<file path="config.mk">
export PLATFORM = ihp-sg13g2
export DESIGN_NAME = pc_sequencer_flat
export DESIGN_NICKNAME = d
export VERILOG_FILES = /design/src/rtl/pc_seq_pkg.sv /design/src/rtl/pc_sequencer_if.sv /design/src/rtl/pc_next_sel.sv /design/src/rtl/pc_sequencer.sv /design/src/flat_wrapper.sv
export SDC_FILE = /design/constraint.sdc
export NUM_CORES = 1
export LEC_CHECK = 0
export BUFFER_PORTS_ARGS = -buffer_cell sg13g2_buf_2
export CAP_MARGIN = 10
export CORE_UTILIZATION = 50
export CTS_BUF_LIST = sg13g2_buf_8
export DETAILED_ROUTE_END_ITERATION = 10
export MAX_ROUTING_LAYER = Metal4
export PLACE_DENSITY = 0.84
export SLEW_MARGIN = 20
export SYNTH_ARGS = -nofsm -noshare
export SYNTH_HDL_FRONTEND = slang
export SYNTH_SLANG_ARGS = --single-unit
</file>
<file path="constraint.sdc">
create_clock -name clk -period 1.7 [get_ports clk]
set_input_delay 0.085 -clock clk [delete_from_list [all_inputs] [get_ports clk]]
set_output_delay 0.085 -clock clk [all_outputs]
set_load 0.005 [all_outputs]
</file>
<file path="src/rtl/pc_seq_pkg.sv">
// pc_seq_pkg: shared types and defaults for the program-counter sequencer.
// Optional build macro used by this slice: PC_SEQ_PERF_EN.
package pc_seq_pkg;

  typedef enum logic [1:0] {
    BOOT = 2'd0,
    RUN  = 2'd1,
    HALT = 2'd2
  } state_t;

  typedef enum logic [1:0] {
    SEL_SEQ    = 2'd0,
    SEL_BRANCH = 2'd1,
    SEL_JUMP   = 2'd2
  } sel_t;

  localparam int DEF_STEP       = 4;
  localparam int DEF_ALIGN_BITS = 2;

endpackage

</file>
<file path="src/rtl/pc_sequencer_if.sv">
// pc_sequencer_if: fetch-side valid/ready handshake carrying the PC.
// master = sequencer, slave = fetch stage.
interface pc_sequencer_if #(
  parameter int WIDTH = 32
);
  logic [WIDTH-1:0] pc;
  logic             pc_valid;
  logic             pc_ready;
  logic [WIDTH-1:0] pc_plus_step;

  modport master (
    output pc,
    output pc_valid,
    output pc_plus_step,
    input  pc_ready
  );

  modport slave (
    input  pc,
    input  pc_valid,
    input  pc_plus_step,
    output pc_ready
  );
endinterface

</file>
<file path="src/rtl/pc_next_sel.sv">
// pc_next_sel: next-PC mux (jump > branch > sequential) with
// target alignment masking and misalignment detection.
module pc_next_sel
  import pc_seq_pkg::*;
#(
  parameter int WIDTH      = 32,
  parameter int STEP       = DEF_STEP,
  parameter int ALIGN_BITS = DEF_ALIGN_BITS
) (
  input  logic [WIDTH-1:0] pc,
  input  logic             advance,
  input  logic             jump_en,
  input  logic [WIDTH-1:0] jump_target,
  input  logic             branch_taken,
  input  logic [WIDTH-1:0] branch_target,
  output sel_t             sel,
  output logic [WIDTH-1:0] pc_next,
  output logic [WIDTH-1:0] pc_plus_step,
  output logic             misalign
);

  localparam logic [WIDTH-1:0] AMASK =
    WIDTH'((64'd1 << ALIGN_BITS) - 64'd1);

  logic [WIDTH-1:0] tgt;

  assign pc_plus_step = pc + WIDTH'(STEP);

  // fixed redirect priority
  always_comb begin
    sel = SEL_SEQ;
    if (jump_en)
      sel = SEL_JUMP;
    else if (branch_taken)
      sel = SEL_BRANCH;
  end

  // target pick, low-bit masking and next pc
  always_comb begin
    tgt      = '0;
    pc_next  = pc;
    misalign = 1'b0;
    unique case (sel)
      SEL_JUMP:   tgt = jump_target;
      SEL_BRANCH: tgt = branch_target;
      default:    tgt = '0;
    endcase
    if (sel != SEL_SEQ) begin
      pc_next  = tgt & ~AMASK;
      misalign = |(tgt & AMASK);
    end else if (advance) begin
      pc_next  = pc_plus_step;
    end
  end

endmodule

</file>
<file path="src/rtl/pc_sequencer.sv">
// pc_sequencer: fetch PC register, BOOT/RUN/HALT control, sticky
// misalign flag; PC_SEQ_PERF_EN adds fetch/redirect counters.
module pc_sequencer
  import pc_seq_pkg::*;
#(
  parameter int          WIDTH        = 32,
  parameter int          STEP         = DEF_STEP,
  parameter int          ALIGN_BITS   = DEF_ALIGN_BITS,
  parameter logic [31:0] RESET_VECTOR = 32'h0000_0000
) (
  input  logic             clk,
  input  logic             rst_n,
  pc_sequencer_if.master   fetch,
  input  logic             stall,
  input  logic             halt_req,
  input  logic             jump_en,
  input  logic [WIDTH-1:0] jump_target,
  input  logic             branch_taken,
  input  logic [WIDTH-1:0] branch_target,
  input  logic             err_clr,
  output logic             halted,
  output logic             misalign_err
`ifdef PC_SEQ_PERF_EN
  ,
  output logic [31:0]      fetch_cnt,
  output logic [31:0]      redirect_cnt
`endif
);

  localparam logic [WIDTH-1:0] RST_PC = WIDTH'(RESET_VECTOR);

  state_t           state_q, state_d;
  logic             boot_q;
  logic [WIDTH-1:0] pc_q, pc_next, pc_plus_step;
  logic             accept, misalign, redirect;
  sel_t             sel;

  assign accept   = (state_q == RUN) & fetch.pc_ready & ~stall;
  assign redirect = (sel != SEL_SEQ);

  pc_next_sel #(
    .WIDTH      (WIDTH),
    .STEP       (STEP),
    .ALIGN_BITS (ALIGN_BITS)
  ) u_sel (
    .pc            (pc_q),
    .advance       (accept),
    .jump_en       (jump_en),
    .jump_target   (jump_target),
    .branch_taken  (branch_taken),
    .branch_target (branch_target),
    .sel           (sel),
    .pc_next       (pc_next),
    .pc_plus_step  (pc_plus_step),
    .misalign      (misalign)
  );

  // state, pc and sticky error registers
  always_ff @(posedge clk or negedge rst_n) begin
    if (!rst_n) begin
      state_q      <= BOOT;
      boot_q       <= 1'b0;
      pc_q         <= RST_PC;
      misalign_err <= 1'b0;
    end else begin
      state_q <= state_d;
      boot_q  <= 1'b1;
      pc_q    <= pc_next;
      if (misalign)
        misalign_err <= 1'b1;
      else if (err_clr)
        misalign_err <= 1'b0;
    end
  end

  // BOOT waits one full cycle after the first edge out of reset
  always_comb begin
    state_d = state_q;
    unique case (state_q)
      BOOT: if (boot_q) state_d = halt_req ? HALT : RUN;
      RUN:  if (halt_req) state_d = HALT;
      HALT: if (!halt_req) state_d = RUN;
      default: state_d = BOOT;
    endcase
  end

  assign fetch.pc           = pc_q;
  assign fetch.pc_valid     = (state_q == RUN);
  assign fetch.pc_plus_step = pc_plus_step;
  assign halted             = (state_q == HALT);

`ifdef PC_SEQ_PERF_EN
  // handshake and redirect event counters
  always_ff @(posedge clk or negedge rst_n) begin
    if (!rst_n) begin
      fetch_cnt    <= '0;
      redirect_cnt <= '0;
    end else if (err_clr) begin
      fetch_cnt    <= '0;
      redirect_cnt <= '0;
    end else begin
      if (accept)
        fetch_cnt <= fetch_cnt + 32'd1;
      if (redirect)
        redirect_cnt <= redirect_cnt + 32'd1;
    end
  end
`endif

endmodule
</file>
<file path="src/flat_wrapper.sv">
// flat-port wrapper written by rule: the top's interface ports become plain ports
module pc_sequencer_flat import pc_seq_pkg::*;
#(
  parameter int          WIDTH        = 32,
  parameter int          STEP         = DEF_STEP,
  parameter int          ALIGN_BITS   = DEF_ALIGN_BITS,
  parameter logic [31:0] RESET_VECTOR = 32'h0000_0000
)
  (clk, rst_n, stall, halt_req, jump_en, jump_target, branch_taken, branch_target, err_clr, halted, misalign_err, fetch_pc, fetch_pc_valid, fetch_pc_plus_step, fetch_pc_ready);
  pc_sequencer_if #(.WIDTH(WIDTH)) fetch_i ();
  input  logic clk;
  input  logic rst_n;
  input  logic stall;
  input  logic halt_req;
  input  logic jump_en;
  input  logic [WIDTH-1:0] jump_target;
  input  logic branch_taken;
  input  logic [WIDTH-1:0] branch_target;
  input  logic err_clr;
  output logic halted;
  output logic misalign_err;
  output wire logic [$bits(fetch_i.pc)-1:0] fetch_pc;
  output wire logic [$bits(fetch_i.pc_valid)-1:0] fetch_pc_valid;
  output wire logic [$bits(fetch_i.pc_plus_step)-1:0] fetch_pc_plus_step;
  input wire logic [$bits(fetch_i.pc_ready)-1:0] fetch_pc_ready;
  assign fetch_pc = fetch_i.pc;
  assign fetch_pc_valid = fetch_i.pc_valid;
  assign fetch_pc_plus_step = fetch_i.pc_plus_step;
  assign fetch_i.pc_ready = fetch_pc_ready;
  pc_sequencer #(.WIDTH(WIDTH), .STEP(STEP), .ALIGN_BITS(ALIGN_BITS), .RESET_VECTOR(RESET_VECTOR)) u_core (.clk(clk), .rst_n(rst_n), .fetch(fetch_i), .stall(stall), .halt_req(halt_req), .jump_en(jump_en), .jump_target(jump_target), .branch_taken(branch_taken), .branch_target(branch_target), .err_clr(err_clr), .halted(halted), .misalign_err(misalign_err));
endmodule
</file>
Word-level counts from Yosys, hierarchy flattened --
Index checks and enable logic that the tools add are counted.
Operators by class: reductions and logical operators 6, add/subtract/negate cells 1, bitwise gates (word level) 3, mux-type cells 13, eq/ne operators 7
Operators by type and width (number):
- $mux W32 | 2
- $pmux W32 S2 | 1
- $add A32 B3 Y32 const B | 1
- $mux W2 | 5
- $pmux W2 S3 | 1
- $reduce_bool A2 Y1 | 3
- $eq A2 B1 Y1 const B | 2
- $eq A2 B2 Y1 const B | 2
- $mux W1 | 4
- $ne A2 B2 Y1 const B | 2
- $reduce_and A3 Y1 | 1
- $and A1 B1 Y1 | 2
- $logic_not A2 Y1 | 1
- $ne A2 B1 Y1 const B | 1
- $reduce_or A2 Y1 | 1
- $not A1 Y1 | 1
Word-level totals: register bits after elaboration 36, logic and storage cells 34

Longest topological paths before layout --
Gate-level depths: netlist of the first run.
depth after elaboration 7, gate-level depth with buffers 8, depth with buffers taken out 6

Cells and area by module --
From an unflattened synthesis of the first run, not the netlist that was laid out.
Second synthesis, totals: cells, all modules 311, area, all modules 4635.1 sq um
By module, submodules not included:
- pc_next_sel | cells an instance 263, area each 2757.2 sq um, times used 1, seq. area each 0.0 sq um
- pc_sequencer | cells an instance 48, area each 1877.9 sq um, times used 1, seq. area each 1763.6 sq um

Worst setup path after synthesis of the first run --
OpenSTA, ideal clock, no wires.
path type reg-to-reg, from register u_core.pc_q[10], in the netlist u_core.fetch.pc[10], to register u_core.pc_q[20], in the netlist u_core.fetch.pc[20], stages on the path, launching flop included 7, data arrival time 1241 ps, buffers on the path 1, setup slack 320 ps, data required time 1561 ps, period minus slack after synthesis 1380 ps, cells stage by stage dfrbpq_1 > nand4_1 > or4_1 > buf_2 > nor3_1 > mux2_1 > a221oi_1
On the way: longest elaborated chain between the ends 3
Ends and longest elaborated chain:
- start: declaration | RTL line pc_sequencer.sv:34 | logic [WIDTH-1:0] pc_q, pc_next, pc_plus_step;
- start signal: assignment | RTL line pc_sequencer.sv:68 | pc_q <= pc_next;
- $add A32 B3 Y32 | RTL line pc_next_sel.sv:27 | assign pc_plus_step = pc + WIDTH'(STEP);
- $mux W32 | RTL line pc_next_sel.sv:51 | end else if (advance) begin
- $mux W32 | RTL line pc_next_sel.sv:48 | if (sel != SEL_SEQ) begin
Every way passes these cells. The select of a mux whose other input is x is not followed. A chain may end at the register's enable or synchronous reset.

Worst setup path after layout of the first run --
from register u_core.pc_q[9], in the netlist u_core.fetch.pc[9], to output port fetch_pc_plus_step[18]
On the way: longest elaborated chain between the ends 1
Ends and longest elaborated chain:
- $add A32 B3 Y32 | RTL line pc_next_sel.sv:27
- end: declaration | RTL line flat_wrapper.sv:24 | output wire logic [$bits(fetch_i.pc_plus_step)-1:0] fetch_pc_plus_step;
Every way passes these cells.

==> flow_metrics.py, run 1 <==
metrics = {
    "global_route": {
        "grt_pass1_vias": 3142,
        "track_usage_pct": 15.40,
        "grt_first_pass_wirelength_um": 21430,
        "grt_max_degree": 9,
        "overflow": 0,
        "antenna_found_initial": 0,
    },
    "pwr": {
        "power_density_nw_per_um2": 371.8,
        "finalPower_mw": 2.340,
        "p_sw_share_pct": 23.28,
        "peakVddDrop_mv": 3.872,
        "p_comb_share_pct": 18.4,
        "seq_power_share_pct": 53.8,
        "p_switching_uw": 544.8,
        "leakagePower_nw": 212.7,
        "p_clk_share_pct": 27.8,
        "power.internal_mw": 1.795,
    },
    "worst_hold_path": {
        "hold_path_class": "input pin to register",
    },
    "synthesis": {
        "synth_comb_area_leader": "simple AND/OR/NAND/NOR gates",
        "syn_avg_cell_area_um2": 14.19,
        "ys_seq_area_share_pct": 35.36,
        "syn_area_um2": 4712,
        "synth_top_area_share_pct": 35.36,
        "synth_cell_types": 31,
        "synthTopCellsByCount": "dfrbpq_1 (34), a22oi_1 (33), xnor2_1 (33)",
        "synthSimpleGateAreaFrac_pct": 27.69,
        "synth_compound_area_share_pct": 17.42,
        "ys.flop_type": "dfrbpq_1",
        "yosys.area_share.xor_xnor_pct": 12.02,
        "yosys_register_bits": 34,
        "synth_warnings": 1,
        "synth_area_leader_cell": "dfrbpq_1",
        "syn-instance-count": 332,
        "synth.most_common_cell": "dfrbpq_1",
        "muxShareOfSynthArea_pct": 1.926,
        "synth.area.top_cells": "dfrbpq_1 (35%), xnor2_1 (10%), a22oi_1 (7.6%), o21ai_1 (5.0%), nand2_1 (4.6%)",
    },
    "route": {
        "wl_metal3_um": 6488,
        "metal4_length_um": 829,
        "drt-metal2-wl_um": 6802,
        "final_antenna_net_count": 0,
        "routedWlPerCell_um": 28.41,
        "wirelength_um": 14120,
        "vias": 3142,
        "drc": 0,
        "first_pass_iters": 5,
        "post_drt_via_cell_ratio": 6.322,
        "drt-initial-drc-count": 231,
    },
    "setup_path": {
        "worst-r2r-setup-slack_ns": 0.22,
        "path_class": "register to primary output",
        "cpMaxStageDelayCell": "nand4_1",
        "cp_num_buf_inv": 3,
        "cp-start-kind": "register",
        "cp.arrival_ns": 1.52,
        "cp_common_cell": "nand4_1",
        "cp_data_required_time_ns": 1.62,
        "crit_chain": "nand4_1 -> buf_4 -> buf_1 -> nor4_1 -> nand4_1 -> xnor2_1 -> buf_2",
        "slowest_delay_ns": 0.28,
        "path_max_fanout": 6,
        "path_delay_family": "simple AND/OR/NAND/NOR gates",
        "endpoint_kind": "primary output",
    },
    "cts": {
        "clockBufferDepth": 2,
        "clk_pin_slew_worst_paths_ns": 0.03,
        "clk_latency_ns": 0.17,
        "root_buffer": "buf_8",
        "cts-htree-levels": 3,
        "cts_sinks": 34,
        "cts_made_buffers": 9,
        "cts_tree": "done",
    },
    "timing": {
        "tns_ns": 0,
        "slew_headroom_pct": 86.07,
        "period_minus_slack_ns": 1.604,
        "fin_crit_sh_pct": 94.37,
        "skew_ns": 0.003145,
        "hold_viol": 0,
        "finalWorstSetupSlack_ns": 0.09577,
        "drv_fanout": 0,
        "worst_pin_slew_ns": 0.3492,
        "slew_viol_final": 0,
        "finalSetupViolCount": 0,
        "timing.fmax_mhz": 623.4,
    },
    "floorplan": {
        "die_y_um": 132.1,
        "dieArea_um2": 17440,
        "placementRows": 25,
        "start_util_pct": 51.68,
        "ioPinCount": 139,
        "tapCellCount": 0,
        "core_area_um2": 9117,
        "chipWidth_um": 132.1,
    },
    "placement": {
        "dp_hpwl_um": 11650,
        "gp_congestion": 0.6979,
        "dp_slack_ns": 0.1634,
        "numPortBuffers": 134,
    },
    "cells_and_area": {
        "fillerInstances": 470,
        "diodes": 0,
        "fin_nets": 565,
        "syn_to_final_growth_pct": 33.58,
        "final_layout_size_suffix_gt1_share_pct": 30.78,
    },
    "status": {
        "status": "complete, no violations",
    },
    "flow_run": {
        "drv_cap": 0,
    },
}
metal layers:
layer	global-route usage, %	part of all wire, %
Metal4	0.1355	5.9
Metal5	-	0
Metal2	28.11	48
Metal3	17.32	46
cell type report:
class | count | area [µm²] | share of cell area [%]
clock inverters | 6 | 32.66 | 0.5189
repair buffers | 165 | 1452 | 23.06
flip-flops and latches | 34 | 1667 | 26.49
multi-input cells | 261 | 2801 | 44.51
clock buffers | 9 | 212.3 | 3.373
tie cells | 5 | 36.29 | 0.5765
inverters | 17 | 92.53 | 1.470
cells by family (layout without fill, tap and decap cells):
kind of cell	Yosys count	count (layout)
and+or+nand+nor	137	137
AOI/OAI and AO/OA	80	80
xor gates and xnor gates	39	39
buffers and inverters	35	197
DFF	34	34
muxes	5	5
other	2	5
cell usage in the layout, fill, tap and decap left out:
cell and instances:
and2_1 9, dfrbpq_1 33, a21o_1 4, tiehi 1, o21ai_1 26, and3_1 6
nor3_1 12, or4_2 1, buf_8 9, nor3_2 1, nor2b_1 9, mux2_1 5
or4_1 3, xor2_1 6, nand4_1 14, nand3b_1 1, nor2_1 10, buf_2 136
nor4_1 5, nand2_1 30, or2_1 3, nand3_1 19, tielo 4, inv_1 23
nor4_2 4, xnor2_1 33, buf_4 1, a22oi_1 33, buf_1 28, a21oi_1 13
dfrbpq_2 1, and4_1 2, a221oi_1 4, nand2b_1 8
stage by stage:
stage               utilization, %  instances  instance area, µm²  hold slack, ns
floorplan                        -        335                4734          0.1378
global placement             65.87        480                6006          0.2027
detailed placement           65.87        480                6006          0.2068
CTS                          68.56        495                6251         0.02349
global route                 69.03        497                6294         0.01739
finish                       69.03        497                6294         0.02829
worst paths after layout:
path                                               end                start  cells after the start
max in group asynchronous           u_core.fetch.pc[8]                rst_n                      3
worst min register to register     u_core.misalign_err  u_core.misalign_err                      2
min in group asynchronous          u_core.fetch.pc[20]                rst_n                      1
worst max register to register     u_core.fetch.pc[18]   u_core.fetch.pc[9]                      7
worst max-delay path            fetch_pc_plus_step[18]   u_core.fetch.pc[9]                      7
worst min-delay path                 u_core.state_q[0]             halt_req                      2
timing repair:
| item | CTS | global route |
|---|---|---|
| gates resized for setup | 0 | 4 |
| setup buffers | 0 | 2 |
| hold buffers | 0 | 0 |
| setup endpoints to repair | 0 | 17 |
sequential cells by signal (all words and copies together) (netlist names):
signal               flops
u_core.misalign_err      1
u_core.fetch.pc         30
u_core.state_q           2
u_core.boot_q            1
worst reg2reg max path, delay by kind of cell (launching register included):
| kind | cells | stage delay, ns |
|---|---|---|
| DFF | 1 | 0.23 |
| AOI/OAI and AO/OA | 2 | 0.24 |
| and+or+nand+nor | 3 | 0.69 |
| buffers and inverters | 2 | 0.20 |
power groups by stage:
stage	combinational [mW]	sequential [mW]	clock, mW
after floorplan	0.192	1.24	0
after global placement	0.417	1.26	0
after detailed placement	0.430	1.26	0
after CTS	0.432	1.26	0.656
after global routing	0.473	1.27	0.693
final	0.430	1.26	0.651
Note: power is estimated with default switching activity, not from simulation.
==> inputs of run 2 (changes only) <==
Settings changed: ABC_AREA set to 1, CORE_UTILIZATION 50 to 47, PLACE_DENSITY 0.84 to 0.83.
==> flow_metrics.py, run 2 <==
metrics = {
    "cts": {
        "clk_pin_slew_worst_paths_ns": 0.03,
        "clockBufferDepth": 2,
        "cts-htree-levels": 3,
        "cts_made_buffers": 9,
        "cts_tree": "done",
        "postCtsHoldBufs": 0,
        "clk_latency_ns": 0.17,
        "cts_sinks": 34,
        "root_buffer": "buf_8",
    },
    "route": {
        "post_drt_via_cell_ratio": 5.653,
        "routedWlPerCell_um": 25.33,
        "first_pass_iters": 4,
        "wirelength_um": 12030,
        "drt-initial-drc-count": 181,
        "vias": 2685,
        "drc": 0,
        "final_antenna_net_count": 0,
    },
    "cells_and_area": {
        "largest_reg_flops": 30,
        "layout_commonest_cell": "buf_2",
        "fin_nets": 543,
        "final_cell_mix": "buf_2 (139), buf_1 (60), inv_1 (42), nand2_1 (37), dfrbpq_1 (31)",
        "syn_to_final_growth_pct": 47.68,
        "diodes": 0,
        "fillerInstances": 376,
        "final_layout_size_suffix_gt1_share_pct": 37.47,
    },
    "pwr": {
        "peakVddDrop_mv": 5.279,
        "leakagePower_nw": 172.5,
        "power_density_nw_per_um2": 410.9,
    },
    "synthesis": {
        "ys.flop_type": "dfrbpq_1",
        "synth_warnings": 1,
        "synth_area_leader_cell": "dfrbpq_1",
        "synth_cell_types": 25,
        "synth.area.top_cells": "dfrbpq_1 (42%), a221oi_1 (10%), a22oi_1 (7.7%), nand2_1 (7.5%), xnor2_1 (7.3%)",
        "syn_area_um2": 3954,
        "yosys_register_bits": 34,
        "synth_top_area_share_pct": 42.14,
        "ys_seq_area_share_pct": 42.14,
        "synthTopCellsByCount": "inv_1 (41), nand2_1 (41), dfrbpq_1 (34)",
        "syn-instance-count": 277,
        "syn_avg_cell_area_um2": 14.27,
    },
    "timing": {
        "worst_pin_slew_ns": 0.2334,
        "slew_headroom_pct": 90.69,
        "skew_ns": 0.002393,
        "fin_crit_sh_pct": 126.5,
        "tns_ns": -6.025,
        "grt_setup_unrepaired": "true",
        "timing.fmax_mhz": 465.0,
        "finalSetupViolCount": 27,
        "drv_fanout": 0,
        "finalWorstSetupSlack_ns": -0.4506,
        "hold_viol": 0,
        "slew_viol_final": 0,
        "period_minus_slack_ns": 2.151,
    },
    "floorplan": {
        "chipWidth_um": 126.7,
        "ioPinCount": 139,
        "start_util_pct": 49.86,
        "placementRows": 23,
        "dieArea_um2": 16060,
        "die_y_um": 126.7,
        "tapCellCount": 0,
        "core_area_um2": 7929,
    },
    "global_route": {
        "track_usage_pct": 14.14,
        "grt_max_degree": 9,
        "grt_first_pass_wirelength_um": 17810,
        "overflow": 0,
        "antenna_found_initial": 0,
        "grt_pass1_vias": 2615,
    },
    "setup_path": {
        "cpMaxStageDelayCell": "dfrbpq_2",
        "path_class": "register to primary output",
        "cp.arrival_ns": 2.07,
        "crit_chain": "nand2_2 -> nor3_2 -> nand4_1 -> nor3_2 -> nand4_1 -> buf_4 -> nor3_2 -> nand4_1 -> nor3_2 -> nand4_1 -> buf_4 -> nor3_2 -> nand2_2 -> nand2_2 -> and2_1 -> buf_2",
        "cp_num_buf_inv": 3,
        "endpoint_kind": "primary output",
        "slowest_delay_ns": 0.19,
        "cp_common_cell": "nor3_2",
        "path_delay_family": "simple AND/OR/NAND/NOR gates",
        "path_max_fanout": 4,
        "cp-start-kind": "register",
        "cp_data_required_time_ns": 1.62,
    },
    "status": {
        "status": "finished with violations",
        "violations": "setup timing",
    },
    "placement": {
        "gp_congestion": 0.7270,
        "dp_hpwl_um": 9900,
        "numPortBuffers": 134,
        "dp_slack_ns": -0.3052,
    },
    "worst_hold_path": {
        "hold_path_class": "input pin to register",
    },
    "flow_run": {
        "drv_cap": 0,
    },
}
==> run 2: cell types whose count changed in the layout (fill, tap and decap cells not counted), sizes merged, moves of 10 or more <==
cell and change:
nor2 +10, buf +36, o21ai -23, nand3 -13
nand4 -10, a221oi +24, xnor2 -13, inv +24
nand2 +14
==> run 2: power by group <==
group,switching (mW),internal (mW)
Sequential,0.0548,1.18
Combinational,0.265,0.258
Clock,0.238,0.399
==> run 2: worst register-to-register path, delay by kind of cell (launching register included) <==
kind                   cells  stage delay, ns
buffers and inverters      4            0.37
AO/OA/AOI/OAI              1            0.07
AND/OR/NAND/NOR           13            1.31
flip-flops                 1            0.19
==> run 2: metal layers <==
layer   up-vias  routed length, µm  GRT usage (%)
Metal1     1364                  -              -
Metal2     1223               6238          26.83
Metal3       98               5203          14.99
Metal4        0                592         0.3265
Metal5        -                  0              -
==> run 2: metrics by stage <==
stage               hold WS (ns)  utilization, %  cell area [µm²]  instances  total power [mW]
global placement          0.2120           68.92             5465        446             1.737
detailed placement        0.2133           68.92             5465        446             1.756
floorplan                 0.1437               -             4004        280             1.452
finish                   0.04081           73.64             5839        475             2.399
CTS                      0.03362           74.00             5868        481             2.401
global route             0.03084           73.64             5839        475             2.509
==> run 2: kinds of logic (layout without fill, tap and decap cells) <==
family | after synthesis | in the layout | share of synthesized area, %
simple gates | 94 | 94 | 20.29
xor+xnor | 21 | 21 | 7.712
buf+inv | 62 | 257 | 9.686
flops | 34 | 34 | 42.14
compound gates | 64 | 64 | 19.80
other cells | 2 | 5 | 0.3672
==> run 2: final timing paths <==
path | start | cells after the start | slack (ns) | end
worst max-delay path | u_core.fetch.pc[3] | 16 | -0.45 | fetch_pc_plus_step[31]
worst min-delay path | halt_req | 2 | 0.04 | u_core.state_q[0]
worst max register to register | u_core.fetch.pc[3] | 18 | -0.37 | u_core.fetch.pc[30]
worst min register to register | u_core.fetch.pc[26] | 2 | 0.33 | u_core.fetch.pc[26]
max in group asynchronous | rst_n | 3 | 1.05 | u_core.fetch.pc[18]
min in group asynchronous | rst_n | 1 | 0.16 | u_core.state_q[1]
==> run 2: cell type report <==
| type | count | area, µm² | share of cell area [%] |
|---|---|---|---|
| tie | 5 | 36.29 | 0.6215 |
| clock buffer | 9 | 212.3 | 3.636 |
| inverter | 41 | 232.2 | 3.978 |
| multi-input combinational | 179 | 1929 | 33.03 |
| timing repair buffer | 201 | 1725 | 29.55 |
| clock inverter | 6 | 32.66 | 0.5594 |
| sequential | 34 | 1671 | 28.62 |
==> run 2: timing repair <==
item,CTS,global route
setup buffers,20,6
endpoints found under the setup margin,25,38
gates resized for setup,5,7
cloned,0,0
pin swaps,1,2
==> inputs of run 3 (changes only) <==
Settings changed: SKIP_CTS_REPAIR_TIMING set to 1.
==> flow_metrics.py, run 3 (synthesis results as in run 2) <==
metrics = {
    "timing": {
        "drv_fanout": 0,
        "fin_crit_sh_pct": 126.7,
        "finalWorstSetupSlack_ns": -0.4544,
        "finalSetupViolCount": 25,
        "slew_headroom_pct": 90.65,
        "hold_viol": 0,
        "slew_viol_final": 0,
        "grt_setup_unrepaired": "true",
        "period_minus_slack_ns": 2.154,
        "worst_pin_slew_ns": 0.2345,
        "whs_ns": 0.04211,
        "timing.fmax_mhz": 464.2,
        "skew_ns": 0.002122,
        "tns_ns": -5.306,
    },
    "setup_path": {
        "cp_data_required_time_ns": 1.62,
        "rr_startpoint": "u_core.fetch.pc[3]",
        "path_max_fanout": 4,
        "worst-r2r-setup-slack_ns": -0.30,
        "reg2reg_depth": 17,
        "path_delay_family": "simple AND/OR/NAND/NOR gates",
        "cpMaxStageDelayCell": "dfrbpq_2",
        "cp-start-kind": "register",
        "startpoint": "u_core.fetch.pc[3]",
        "endpoint_kind": "primary output",
        "cp.arrival_ns": 2.07,
        "r2r-end": "u_core.fetch.pc[30]",
        "crit_chain": "nand2_2 -> nor3_2 -> nand4_1 -> nor3_2 -> nand4_1 -> buf_4 -> nor3_2 -> nand4_1 -> nor3_2 -> nand4_1 -> buf_4 -> buf_1 -> nor2_2 -> nand2b_2 -> nand2_2 -> and2_1 -> buf_2",
        "path_class": "register to primary output",
        "slowest_delay_ns": 0.19,
        "cp_num_buf_inv": 4,
    },
    "pwr": {
        "power_density_nw_per_um2": 412.0,
        "peakVddDrop_mv": 5.281,
        "leakagePower_nw": 172.6,
        "p_switching_uw": 548.3,
        "p_comb_share_pct": 21.6,
        "power.internal_mw": 1.838,
        "p_sw_share_pct": 22.98,
        "seq_power_share_pct": 51.9,
        "finalPower_mw": 2.386,
        "p_clk_share_pct": 26.5,
    },
    "cells_and_area": {
        "multi_input_area_um2": 1921,
        "final_area_um2": 5792,
        "regArea_um2": 1671,
        "fillerInstances": 389,
        "syn_to_final_growth_pct": 46.49,
        "layout_commonest_cell": "buf_2",
        "final_cell_mix": "buf_2 (138), buf_1 (56), inv_1 (43), nand2_1 (38), dfrbpq_1 (31)",
        "fin_nets": 538,
        "largest_reg_flops": 30,
        "diodes": 0,
        "final_layout_size_suffix_gt1_share_pct": 37.02,
    },
    "route": {
        "drc": 0,
        "first_pass_iters": 4,
        "vias": 2610,
        "final_antenna_net_count": 0,
        "post_drt_via_cell_ratio": 5.553,
        "routedWlPerCell_um": 25.07,
        "wirelength_um": 11780,
        "drt-initial-drc-count": 211,
    },
    "worst_hold_path": {
        "whs_endpoint": "u_core.state_q[0]",
        "hold_path_class": "input pin to register",
        "hold_path_startpoint": "halt_req",
        "hold_depth": 2,
    },
    "global_route": {
        "grt-busiest-layer": "Metal2",
        "use_metal2_pct": 25.70,
        "overflow": 0,
        "track_usage_pct": 13.61,
        "grt_max_degree": 9,
        "grt_pass1_vias": 2504,
        "use_metal3_pct": 14.65,
        "grt.metal4_usage_pct": 0.1484,
        "grt_first_pass_wirelength_um": 17070,
        "antenna_found_initial": 0,
    },
    "floorplan": {
        "start_util_pct": 49.86,
        "ioPinCount": 139,
        "core_area_um2": 7929,
        "die_y_um": 126.7,
        "dieArea_um2": 16060,
        "chipWidth_um": 126.7,
        "placementRows": 23,
        "tapCellCount": 0,
    },
    "placement": {
        "numPortBuffers": 134,
        "dp_hpwl_um": 9900,
        "dp_slack_ns": -0.3052,
        "gp_congestion": 0.7270,
        "dpl_cell_area_um2": 5465,
    },
    "cts": {
        "cts_sinks": 34,
        "clockBufferDepth": 2,
        "cts_made_buffers": 9,
        "cts-htree-levels": 3,
        "root_buffer": "buf_8",
        "cts_tree": "done",
        "clk_pin_slew_worst_paths_ns": 0.03,
        "clk_latency_ns": 0.17,
    },
    "status": {
        "violations": "setup timing",
        "status": "finished with violations",
    },
    "flow_run": {
        "drv_cap": 0,
    },
}
-- run 3: cell count changes in the layout (fill, tap and decap cells not counted), sizes merged --
| cell | delta |
|---|---|
| buf | -5 |
-- run 3: power groups by stage --
stage | clock network [mW] | logic [mW] | registers [mW]
CTS | 0.642 | 0.514 | 1.24
global placement | 0 | 0.497 | 1.24
finish | 0.632 | 0.515 | 1.24
detailed placement | 0 | 0.511 | 1.24
global route | 0.683 | 0.568 | 1.25
floorplan | 0 | 0.210 | 1.24
-- run 3: worst max-delay path by stage --
stage / end / slack, ns / cells after the start
2_1_floorplan: u_core.fetch.pc[31] / -0.51 / 14
3_3_place_gp: u_core.fetch.pc[31] / -0.18 / 16
3_5_place_dp: u_core.fetch.pc[31] / -0.31 / 16
4_1_cts: fetch_pc_plus_step[31] / -0.47 / 15
5_1_grt: fetch_pc_plus_step[30] / -0.70 / 17
6_report: fetch_pc_plus_step[30] / -0.45 / 17
-- run 3: metal layers --
layer   vias up  wire [µm]
Metal5        -          0
Metal4        0        561
Metal3       93       5121
Metal2     1155       6099
Metal1     1362          -
-- run 3: area by class of cell --
cell class                      instances  area share [%]
Multi-Input combinational cell        179           33.18
Clock buffer                            9           3.665
Inverter                               41           3.979
Sequential cell                        34           28.85
Tie cell                                5          0.6266
Timing Repair Buffer                  196           29.14
Clock inverter                          6          0.5639
-- run 3: per-stage QoR --
| step | utilization (%) | instances |
|---|---|---|
| 2_1_floorplan | - | 280 |
| 3_3_place_gp | 68.92 | 446 |
| 3_5_place_dp | 68.92 | 446 |
| 4_1_cts | 72.01 | 461 |
| 5_1_grt | 73.04 | 470 |
| 6_report | 73.04 | 470 |
